### src/rtl/melody_pkg.sv
// Shared types and ROM word layout for the melody sequencer.
// A ROM word is {note[5:0], dur[3:0]}; dur == 0 marks the end of a song.
package melody_pkg;

    localparam int unsigned NOTE_W = 6;
    localparam int unsigned DUR_W  = 4;
    localparam int unsigned WORD_W = NOTE_W + DUR_W;

    localparam logic [NOTE_W-1:0] NOTE_REST = '0;
    localparam logic [DUR_W-1:0]  DUR_END   = '0;

    typedef enum logic [2:0] {
        StIdle,
        StFetch,
        StLoad,
        StPlay,
        StGap,
        StEnd
    } state_e;

    function automatic logic [NOTE_W-1:0] word_note(input logic [WORD_W-1:0] w);
        return w[WORD_W-1:DUR_W];
    endfunction

    function automatic logic [DUR_W-1:0] word_dur(input logic [WORD_W-1:0] w);
        return w[DUR_W-1:0];
    endfunction

endpackage

### src/rtl/melody_rom.sv
// Synchronous-read song ROM, addressed as {song, index}; data appears one cycle after the address.
// Contents come from the INIT image (entry k occupies bits [k*WORD_W +: WORD_W]).
module melody_rom
    import melody_pkg::*;
#(
    parameter int unsigned SONGS  = 4,
    parameter int unsigned ADDR_W = 6,
    parameter int unsigned SONG_W = 2,
    parameter logic [SONGS*(2**ADDR_W)*WORD_W-1:0] INIT = '0
) (
    input  logic                     clk,
    input  logic [SONG_W+ADDR_W-1:0] addr,
    output logic [WORD_W-1:0]        word
);

    localparam int unsigned DEPTH = SONGS * (2 ** ADDR_W);

    // Addresses beyond the populated songs read as an end marker.
    always_ff @(posedge clk) begin
        if (32'(addr) < DEPTH) begin
            word <= INIT[32'(addr) * WORD_W +: WORD_W];
        end else begin
            word <= '0;
        end
    end

endmodule

### src/rtl/melody_sequencer.sv
// Plays (note, duration) entries from the song ROM, holding each note for dur ticks
// and forcing a silent gap between notes for articulation.
module melody_sequencer
    import melody_pkg::*;
#(
    parameter int unsigned TICK_CYCLES = 1_562_500,
    parameter int unsigned GAP_CYCLES  = 1_000_000,
    parameter int unsigned SONGS       = 4,
    parameter int unsigned ADDR_W      = 6,
    parameter int unsigned SONG_W      = (SONGS > 1) ? $clog2(SONGS) : 1,
    parameter logic [SONGS*(2**ADDR_W)*WORD_W-1:0] ROM_INIT = '0
) (
    input  logic              clk,
    input  logic              rst_n,
    input  logic              start,
    input  logic              stop,
    input  logic [SONG_W-1:0] song_sel,
    input  logic              loop,
    output logic [NOTE_W-1:0] note,
    output logic              busy,
    output logic              done
);

    // One counter serves both the tick prescaler and the gap timer.
    localparam int unsigned CNT_MAX = (TICK_CYCLES > GAP_CYCLES) ? TICK_CYCLES : GAP_CYCLES;
    localparam int unsigned CNT_W   = (CNT_MAX > 2) ? $clog2(CNT_MAX) : 1;
    localparam logic [CNT_W-1:0]  TICK_LAST = CNT_W'(TICK_CYCLES - 1);
    localparam logic [CNT_W-1:0]  GAP_LAST  = CNT_W'((GAP_CYCLES > 0) ? GAP_CYCLES - 1 : 0);
    localparam logic [ADDR_W-1:0] ADDR_LAST = '1;

    state_e              state_q, state_d;
    logic [SONG_W-1:0]   song_q, song_d;
    logic [ADDR_W-1:0]   addr_q, addr_d;
    logic [CNT_W-1:0]    cyc_q, cyc_d;
    logic [DUR_W-1:0]    tick_q, tick_d;
    logic [DUR_W-1:0]    dur_q, dur_d;
    logic [NOTE_W-1:0]   note_q, note_d;
    logic                done_q, done_d;

    logic [WORD_W-1:0]   rom_word;
    logic [DUR_W-1:0]    dur_last;
    logic                do_advance;
    logic                enter_end;

    melody_rom #(
        .SONGS  (SONGS),
        .ADDR_W (ADDR_W),
        .SONG_W (SONG_W),
        .INIT   (ROM_INIT)
    ) u_rom (
        .clk  (clk),
        .addr ({song_q, addr_q}),
        .word (rom_word)
    );

    always_ff @(posedge clk or negedge rst_n) begin
        if (!rst_n) begin
            state_q <= StIdle;
            song_q  <= '0;
            addr_q  <= '0;
            cyc_q   <= '0;
            tick_q  <= '0;
            dur_q   <= '0;
            note_q  <= NOTE_REST;
            done_q  <= 1'b0;
        end else begin
            state_q <= state_d;
            song_q  <= song_d;
            addr_q  <= addr_d;
            cyc_q   <= cyc_d;
            tick_q  <= tick_d;
            dur_q   <= dur_d;
            note_q  <= note_d;
            done_q  <= done_d;
        end
    end

    always_comb begin
        state_d    = state_q;
        song_d     = song_q;
        addr_d     = addr_q;
        cyc_d      = cyc_q;
        tick_d     = tick_q;
        dur_d      = dur_q;
        note_d     = note_q;
        done_d     = 1'b0;
        do_advance = 1'b0;
        enter_end  = 1'b0;
        dur_last   = dur_q - 1'b1;

        unique case (state_q)
            StIdle: begin
                note_d = NOTE_REST;
            end
            StFetch: begin
                state_d = StLoad;
            end
            StLoad: begin
                if (word_dur(rom_word) == DUR_END) begin
                    enter_end = 1'b1;
                end else begin
                    note_d  = word_note(rom_word);
                    dur_d   = word_dur(rom_word);
                    cyc_d   = '0;
                    tick_d  = '0;
                    state_d = StPlay;
                end
            end
            StPlay: begin
                if (tick_q == dur_last && cyc_q == TICK_LAST) begin
                    note_d = NOTE_REST;
                    cyc_d  = '0;
                    if (GAP_CYCLES != 0) begin
                        state_d = StGap;
                    end else begin
                        do_advance = 1'b1;
                    end
                end else if (cyc_q == TICK_LAST) begin
                    cyc_d  = '0;
                    tick_d = tick_q + 1'b1;
                end else begin
                    cyc_d = cyc_q + 1'b1;
                end
            end
            StGap: begin
                if (cyc_q == GAP_LAST) begin
                    do_advance = 1'b1;
                end else begin
                    cyc_d = cyc_q + 1'b1;
                end
            end
            StEnd: begin
                // done_q already carries the loop decision taken on entry.
                if (done_q) begin
                    state_d = StIdle;
                end else begin
                    addr_d  = '0;
                    state_d = StFetch;
                end
            end
            default: begin
                state_d = StIdle;
                note_d  = NOTE_REST;
            end
        endcase

        if (do_advance) begin
            if (addr_q == ADDR_LAST) begin
                enter_end = 1'b1;
            end else begin
                addr_d  = addr_q + 1'b1;
                state_d = StFetch;
            end
        end

        if (enter_end) begin
            state_d = StEnd;
            note_d  = NOTE_REST;
            done_d  = !loop;
        end

        if (start) begin
            state_d = StFetch;
            song_d  = song_sel;
            addr_d  = '0;
            note_d  = NOTE_REST;
            done_d  = 1'b0;
        end

        if (stop) begin
            state_d = StIdle;
            note_d  = NOTE_REST;
            done_d  = 1'b0;
        end
    end

    assign note = note_q;
    assign done = done_q;
    assign busy = (state_q != StIdle);

endmodule

### config.mk
export PLATFORM = asap7
export DESIGN_NAME = melody_sequencer
export DESIGN_NICKNAME = d
export VERILOG_FILES = /design/src/rtl/melody_pkg.sv /design/src/rtl/melody_rom.sv /design/src/rtl/melody_sequencer.sv
export SDC_FILE = /design/constraint.sdc
export NUM_CORES = 1
export LEC_CHECK = 0
export BUFFER_PORTS_ARGS = -buffer_cell BUFx2_ASAP7_75t_R
export CORE_MARGIN = 1
export CORE_UTILIZATION = 40
export CORNER = TC
export DETAILED_ROUTE_END_ITERATION = 8
export SYNTH_ARGS = -nofsm -noshare
export SYNTH_HDL_FRONTEND = slang
export SYNTH_SLANG_ARGS = --single-unit
### constraint.sdc
# times in ps, capacitances in fF
create_clock -name clk -period 412 [get_ports clk]
set_input_delay 103 -clock clk [delete_from_list [all_inputs] [get_ports clk]]
set_output_delay 103 -clock clk [all_outputs]
set_load 2 [all_outputs]
======== After elaboration in Yosys (flattened, before gate mapping) ========
Cells that the tools add are included.
storage, ports and cells
  register bits after elaboration ......... 57
  latch bits .............................. 0
  RAM bits ................................ 0
  ROM bits ................................ 0
  output and inout port bits .............. 8
  logic and storage cells ................. 83
  memories ................................ 0
operators by class
  $add $sub $neg .......................... 4
  $mul .................................... 1
  divide/modulo/power cells ............... 0
  $lt $le $gt $ge ......................... 0
  eq/ne operators ......................... 16
  shifts and indexed selects .............. 1
  mux-type cells .......................... 38
  bitwise gates (word level) .............. 1
  reduce and logical (&&, ||, !) cells .... 13
operators by type and width
  operator                     count
  $shiftx 2560x13->10 const A  1
  $mux 21                      4
  $pmux 21 s3                  1
  $mux 6                       10
  $add 21x1->21 const B        1
  $eq 21x20->1 const B         1
  $eq 21x21->1 const B         1
  $mux 3                       7
  $pmux 6 s3                   1
  $pmux 3 s5                   1
  $mux 4                       3
  $mul 8x3->11 const B         1
  $mux 1                       10
  $ne 5x5->1 const B           2
  $ne 2x2->1 const B           4
  $pmux 4 s2                   1
  $add 6x1->6 const B          1
  $eq 3x2->1 const B           2
  $eq 3x3->1 const B           2
  $eq 6x6->1 const B           1
  $reduce_and 3->1             2
  $reduce_bool 3->1            2
  $add 4x1->4 const B          1
  $eq 4x4->1                   1
  13 further kinds             13

======== Logic depth before layout (Yosys ltp) ========
Gate-level depths: netlist (run 1).
  word-level depth ........................ 10
  depth in mapped cells ................... 7
  mapped depth without buffers ............ 5

======== Hierarchy ========
Synthesis (run 1) repeated with hierarchy kept, for this count alone.
unflattened totals
  cell total of the unflattened synthesis .. 309
  area, all modules ....................... 42.063 µm²
modules (own cells, without submodules)
  module            instances  cells an instance  area each (µm²)  sequential area each (µm²)
  melody_sequencer  1          298                41.291           17.817
  melody_rom        1          11                 0.773            0.000

======== Least setup slack after synthesis (run 1) ========
No wires, ideal clock.
  kind .................................... reg-to-reg
  start point ............................. reg cyc_q[0]
  end point ............................... reg cyc_q[16]
  library setup time ...................... 25.4 ps
  data arrival time ....................... 298.6 ps
  required time ........................... 386.6 ps
  setup slack ............................. 88.0 ps
  cell stages (with the launch flop) ...... 8
  period minus slack after synthesis ...... 324.0 ps
  path through ............................ DFFASRHQNx1 -> OR4x1 -> BUFx6f -> OR3x1 -> OR4x1 -> BUFx3 -> OR4x1 -> AOI21x1
between the ends
  cells in the longest elaborated chain, start to end .. 4
  elaborated cells on any way between the ends .. 10
RTL lines
  what                                           line                                              RTL
  start, declared                                melody_sequencer.sv:34                            logic [CNT_W-1:0] cyc_q, cyc_d;
  start signal, assigned                         melody_sequencer.sv:70                            cyc_q <= cyc_d;
  $add 21x1->21 or $eq 21x21->1 (tied branches)  --
  $mux 21 or $logic_and 1x1->1 (tied branches)   melody_sequencer.sv:118, melody_sequencer.sv:110
  $mux 21                                        melody_sequencer.sv:110                           if (tick_q == dur_last && cyc_q == TICK_LAST) begin
  $pmux 21 s3                                    melody_sequencer.sv:91                            unique case (state_q)
Several ways; a longest one is shown, not always the timed one. The select of a mux whose other input is x is not followed.
A chain may end at the register's enable or synchronous reset.

======== Worst setup path in the final report (run 1) ========
  start point ............................. reg cyc_q[16]
  end point ............................... reg cyc_q[10]
between the ends
  cells in the longest elaborated chain, start to end .. 4
  elaborated cells on any way between the ends .. 8
RTL lines
  what                                          line
  $eq 21x21->1                                  melody_sequencer.sv:110, melody_sequencer.sv:118
  $mux 21 or $logic_and 1x1->1 (tied branches)  melody_sequencer.sv:118, melody_sequencer.sv:110
  $mux 21                                       melody_sequencer.sv:110
  $pmux 21 s3                                   melody_sequencer.sv:91
Several ways; a longest one is shown, not always the timed one.

==> results of run 1 <==
## sequential cells by signal (all words and copies together), names as in the netlist
signal / count
cyc_q: 21
addr_q: 6
tick_q: 4
state_q: 3
done: 1
## metal layers
| layer | vias to the layer above | GRT usage, % | wire [um] |
|---|---|---|---|
| M7 | - | 0 | 0 |
| M6 | 0 | 0 | 0 |
| M5 | 0 | 1.69 | 12 |
| M4 | 15 | 1.59 | 36 |
| M3 | 95 | 12.0 | 301 |
| M2 | 1323 | 17.0 | 287 |
| M1 | 883 | - | - |
## worst register-to-register path, stage by stage (launching register included)
cell	delay, ps
DFFASRHQNx1_ASAP7_75t_R	79
OR4x2_ASAP7_75t_R	60
OR5x1_ASAP7_75t_R	50
OR4x1_ASAP7_75t_R	66
NAND2x1_ASAP7_75t_R	44
AO32x1_ASAP7_75t_R	36
## metrics by stage
step	hold slack [ps]	setup WS (ps)	power (uW)
final	54.9	60.1	141
after global routing	57.7	50.1	148
after CTS	55.1	60.1	142
after detailed placement	56.1	62.2	97.8
after global placement	55.3	65.1	97.5
after floorplan	52.8	88.0	93.1
## power groups by stage
stage / Combinational [uW] / Clock (uW) / Sequential, uW
6_report: 23.0 / 45.5 / 72.8
3_3_place_gp: 22.8 / 0 / 74.8
3_5_place_dp: 23.0 / 0 / 74.8
2_1_floorplan: 20.0 / 0 / 73.1
5_1_grt: 24.5 / 49.7 / 73.3
4_1_cts: 23.0 / 46.7 / 72.7
## cells by family after synthesis
| logic type | synth area share (%) |
|---|---|
| simple gates | 31.4 |
| buf+inv | 8.25 |
| compound gates | 16.7 |
| flops | 39.5 |
| xor+xnor | 3.87 |
| other cells | 0.261 |
## worst paths after layout
| path | slack [ps] | depth (start not counted) | from | to |
|---|---|---|---|---|
| max in group asynchronous | 302 | 1 | rst_n | cyc_q[17]$_DFFE_PN0P_ |
| worst max register to register | 60 | 5 | cyc_q[16]$_DFFE_PN0P_ | cyc_q[10]$_DFFE_PN0P_ |
| worst min-delay path | 55 | 1 | tick_q[3]$_DFFE_PN0P_ | tick_q[3]$_DFFE_PN0P_ |
| worst max-delay path | 60 | 5 | cyc_q[16]$_DFFE_PN0P_ | cyc_q[10]$_DFFE_PN0P_ |
| worst min register to register | 55 | 1 | tick_q[3]$_DFFE_PN0P_ | tick_q[3]$_DFFE_PN0P_ |
| min in group asynchronous | 73 | 1 | rst_n | addr_q[4]$_DFF_PN0_ |
## cell usage in the layout, fill, tap and decap left out, types with 8 or more instances in the layout
master / count
OR4x1_ASAP7_75t_R: 19
OR3x1_ASAP7_75t_R: 17
INVx1_ASAP7_75t_R: 29
AND3x1_ASAP7_75t_R: 13
BUFx2_ASAP7_75t_R: 12
TIEHIx1_ASAP7_75t_R: 35
DFFASRHQNx1_ASAP7_75t_R: 35
NAND2x1_ASAP7_75t_R: 13
NOR2x1_ASAP7_75t_R: 10
OR2x2_ASAP7_75t_R: 9
AO21x1_ASAP7_75t_R: 8
## final cells by class
class | count | share of cell area, %
clock buffers | 6 | 1.19
inverters | 29 | 3.44
multi-input cells | 157 | 47.3
flip-flops and latches | 35 | 36.0
well taps | 66 | 5.23
tie cells | 41 | 4.87
repair buffers | 9 | 1.90
==> results.cfg, run 1 <==
[clocking]
clockRootBuffer = BUFx2_ASAP7_75t_R
clk_latency_ps = 51
cts_repair_resize_count = 0
clk_pin_slew_ps = 31
clock-sinks = 35
cts_buffers = 5
hold_buffers = 0
cts_setup_buffers = 0
clock_path_buffers = 2
cts_max_level = 2
cts_tree = built

[status]
status = complete, no violations

[pwr]
switching_share_pct = 36.7
vdd_drop_max_mv = 0.865
net-switching-power_uw = 51.8
power.clock.fraction_pct = 32.2
power.internal_uw = 89.3
sequentialPowerShare_pct = 51.5
pd_cells_mw_per_mm2 = 3830
combPwrFrac_pct = 16.3
lkg_pwr_uw = 0.0246

[die]
initial_utilization_pct = 41.3
placementRows = 33
fp.dieArea_um2 = 125
core-area_um2 = 81.3
die_h_um = 11.2
pin_count = 15
die_w_um = 11.2

[finish]
n_fill_cell = 431
multiInputGateArea_um2 = 17.4
finalNonFillerCells = 343
layout.area.seq_um2 = 13.3
nNetsFinal = 285
diodes = 0
stdcell_area_um2 = 36.8
final_util_pct = 45.3
final_layout_size_suffix_gt1_share_pct = 19.9
syn2layout_area_growth_pct = 9.73

[synthesis]
synth_most_common_cell = DFFASRHQNx1_ASAP7_75t_R
synth_area_per_cell_um2 = 0.140
synthDistinctLibCells = 39
synth.top_cell.area_share_pct = 39.5
synth_area_leader_cell = DFFASRHQNx1_ASAP7_75t_R
ys_top_cells_by_count = 35 x DFFASRHQNx1_ASAP7_75t_R, 29 x INVx1_ASAP7_75t_R, 19 x OR4x1_ASAP7_75t_R
synth_flop_cell = DFFASRHQNx1_ASAP7_75t_R
yosys_register_bits = 35
async_reset_ff_share_pct = 100
synth-warning-count = 1
synthesis.instances = 240
mappedNetlistArea_um2 = 33.6
synth_sequential_area_ratio_pct = 39.5
post_synth_main_area_contributors = DFFASRHQNx1_ASAP7_75t_R 40%, OR4x1_ASAP7_75t_R 5.8%, OR3x1_ASAP7_75t_R 4.4%, INVx1_ASAP7_75t_R 3.8%, AND3x1_ASAP7_75t_R 3.4%

[placement]
place.gp.congestion = 0.552
post_dp_cell_area_um2 = 36.4
place_hpwl_um = 478
io_buffers = 6
numPlacedInstances = 337

[job]
cap_viol_max_count = 0

[global_route]
grt_overflow = 0
grt_max_degree = 36
grt_util_all_layers_pct = 6.58
global_route_wire_length_before_repair_um = 1050
first_global_vias = 2066

[critical_path]
timing.critical_path.arrival_ps = 385
cp_max_fo = 7
path_delay_family = simple AND/OR/NAND/NOR gates
worst_path_cell_chain = OR4x2, OR5x1, OR4x1, NAND2x1, AO32x1
buffers_and_inverters_on_the_worst_path = 0
cp_required_ps = 446
cpMaxStageDelayCell = DFFASRHQNx1_ASAP7_75t_R
worst-setup-path-type = flip-flop to flip-flop
critPathLaunchType = flip-flop
end_kind = flip-flop
cp_slowest_stage_delay_ps = 79

[sta]
period_share_pct = 85.4
final-hold-violation-count = 0
clk_skew_ps = 4.36
timing.final.crit_period_ps = 352
timing_worst_slew_pin_value_ps = 158
fin_tns_setup_ps = 0
timing.final.setup_violations = 0
slew-limit-headroom_pct = 50.6
fmax_mhz = 2840
finalMaxSlewViolations = 0
grt_setup_unrepaired = false

[routing]
route.antenna.remaining_nets = 0
detail_route.drc_violations = 0
route.detailed.wl_per_inst_um = 1.86
routed_via_density = 6.75
drtIter0Drc = 48
wl_um = 638
via_count = 2316
drt_pre_antenna_iters = 3

[hold_path]
worstHoldPathType = flip-flop to flip-flop
Power figures use the tool's default switching activity.
==> inputs of run 2 (changes only) <==
==> constraint.sdc (replaced) <==
# times in ps, capacitances in fF
create_clock -name clk -period 360 [get_ports clk]
set_input_delay 90 -clock clk [delete_from_list [all_inputs] [get_ports clk]]
set_output_delay 90 -clock clk [all_outputs]
set_load 2 [all_outputs]
==> run 2 against run 1 <==
Compared with the run above:
- non-clock buffer count rose by 12
- core utilization rose by 1.7 points
- routed wire length rose by 3.1%
- cell area rose by 3.8%
- sequential power rose by 8.0%
- clock skew rose by 0.43 ps
- worst hold slack got worse by 4.1 ps
- sequential cell count did not move
- power rose by 34%
==> results.cfg, run 2 (synthesized netlist as in run 1, its figures left out) <==
[die]
placementRows = 33
pin_count = 15
core-area_um2 = 81.3
die_w_um = 11.2
initial_utilization_pct = 41.3
die_h_um = 11.2
fp.dieArea_um2 = 125

[placement]
place.gp.congestion = 0.549
worst_case_setup_slack_after_placement_ps = 24.9
place_hpwl_um = 502
io_buffers = 6

[sta]
final-hold-violation-count = 0
clk_skew_ps = 4.79
timing_worst_slew_pin_value_ps = 157
fmax_mhz = 2960
period_share_pct = 93.9
slew-limit-headroom_pct = 50.9
final.setup.worst_slack_ps = 22.0
finalMaxSlewViolations = 0
fin_tns_setup_ps = 0
timing.final.crit_period_ps = 338
timing.final.setup_violations = 0
grt_setup_unrepaired = false

[critical_path]
worstSetupEndpoint = addr_q[4]$_DFF_PN0_
r2r_setup_slack_ps = 22
timing.critical_path.arrival_ps = 387
crit-reg2reg-capture = addr_q[4]$_DFF_PN0_
cp_max_fo = 5
critPathLaunchType = flip-flop
end_kind = flip-flop
worst_setup_path_startpoint = cyc_q[18]$_DFFE_PN0P_
cp_required_ps = 409
reg2regPathDepth = 6
worst-setup-path-type = flip-flop to flip-flop
crit-reg2reg-launch = cyc_q[18]$_DFFE_PN0P_

[routing]
wl_m2_um = 282
m3RoutedLength_um = 316
route.detailed.wl_per_inst_um = 1.84
routed_via_density = 6.89
wl_um = 658
drt_pre_antenna_iters = 3
highest_layer_used_for_signal_routing = M5
route.antenna.remaining_nets = 0
wl_m4_um = 47
detail_route.drc_violations = 0
drtIter0Drc = 76
via_count = 2460

[pwr]
lkg_pwr_uw = 0.0273
overall_power_uw = 189
vdd_drop_max_mv = 1.72
pd_cells_mw_per_mm2 = 4940

[finish]
nNetsFinal = 297
largest_register_ffs = 21
final_layout_size_suffix_gt1_share_pct = 23.7
layout.cells.most_common_list = 35 x DFFASRHQNx1_ASAP7_75t_R, 35 x TIEHIx1_ASAP7_75t_R, 29 x INVx1_ASAP7_75t_R
registers.top_by_ff_count = cyc_q
reg_top3 = cyc_q: 21 flops, addr_q: 6 flops, tick_q: 4 flops
final_util_pct = 47.0
syn2layout_area_growth_pct = 13.9
diodes = 0

[clocking]
clk_latency_ps = 52
cts_buffers = 5
hold_buffers = 0
clock_path_buffers = 2
cts_max_level = 2
clk_pin_slew_ps = 32
clock-sinks = 35
cts_tree = built
cts_setup_buffers = 0
cts_repair_resize_count = 0
clockRootBuffer = BUFx2_ASAP7_75t_R

[global_route]
first_global_vias = 2196
grt_util_all_layers_pct = 6.82
grt_overflow = 0
grt_max_degree = 36
global_route_wire_length_before_repair_um = 1090

[status]
status = complete, no violations

[job]
cap_viol_max_count = 0

[hold_path]
worstHoldPathType = primary input to flip-flop
==> run 2: worst max-delay path: stages, from the launching register on <==
cell                     delay (ps)
DFFASRHQNx1_ASAP7_75t_R          79
OR4x2_ASAP7_75t_R                59
OR5x1_ASAP7_75t_R                49
OR4x1_ASAP7_75t_R                58
BUFx3_ASAP7_75t_R                32
OR2x2_ASAP7_75t_R                25
OA211x2_ASAP7_75t_R              31
==> run 2: metal layers <==
layer / track usage (%) / vias to the layer above
M2: 17.1 / 1429
M5: 1.52 / 0
M7: 0 / -
M4: 1.82 / 13
M3: 12.9 / 109
M1: - / 909
M6: 0 / 0
==> run 2: stage by stage <==
step	cells	area, um2	hold slack, ps
after floorplan	279	35.3	52.8
after global placement	349	37.4	55.4
after detailed placement	349	37.4	54.9
after CTS	357	38.2	50.6
after global routing	357	38.2	49.6
final	357	38.2	50.9
==> run 2: where the power goes <==
| group | total [uW] | leakage (uW) | internal (uW) | switching [uW] |
|---|---|---|---|---|
| logic | 37.5 | 0.0214 | 17.0 | 20.5 |
| registers | 78.6 | 0.00502 | 73.6 | 5.01 |
| clock network | 72.9 | 0.000887 | 35.3 | 37.6 |
==> run 2: final cells by class <==
cell class	instances	area, um2
multi-input combinational	157	17.4
tie	41	1.79
sequential	35	13.3
inverter	29	1.27
clock buffer	8	0.787
tap	66	1.92
timing repair buffer	21	1.75
fill	450	43.1
==> run 2: worst min path at each step <==
| stage | depth (start not counted) | to | startpoint | slack (ps) |
|---|---|---|---|---|
| final | 3 | done$_DFF_PN0_ | loop | 51 |
| after global routing | 3 | done$_DFF_PN0_ | loop | 50 |
| after CTS | 3 | done$_DFF_PN0_ | loop | 51 |
| after detailed placement | 1 | tick_q[3]$_DFFE_PN0P_ | tick_q[3]$_DFFE_PN0P_ | 55 |
| after global placement | 1 | tick_q[3]$_DFFE_PN0P_ | tick_q[3]$_DFFE_PN0P_ | 55 |
| after floorplan | 1 | tick_q[3]$_DFFE_PN0P_ | tick_q[3]$_DFFE_PN0P_ | 53 |
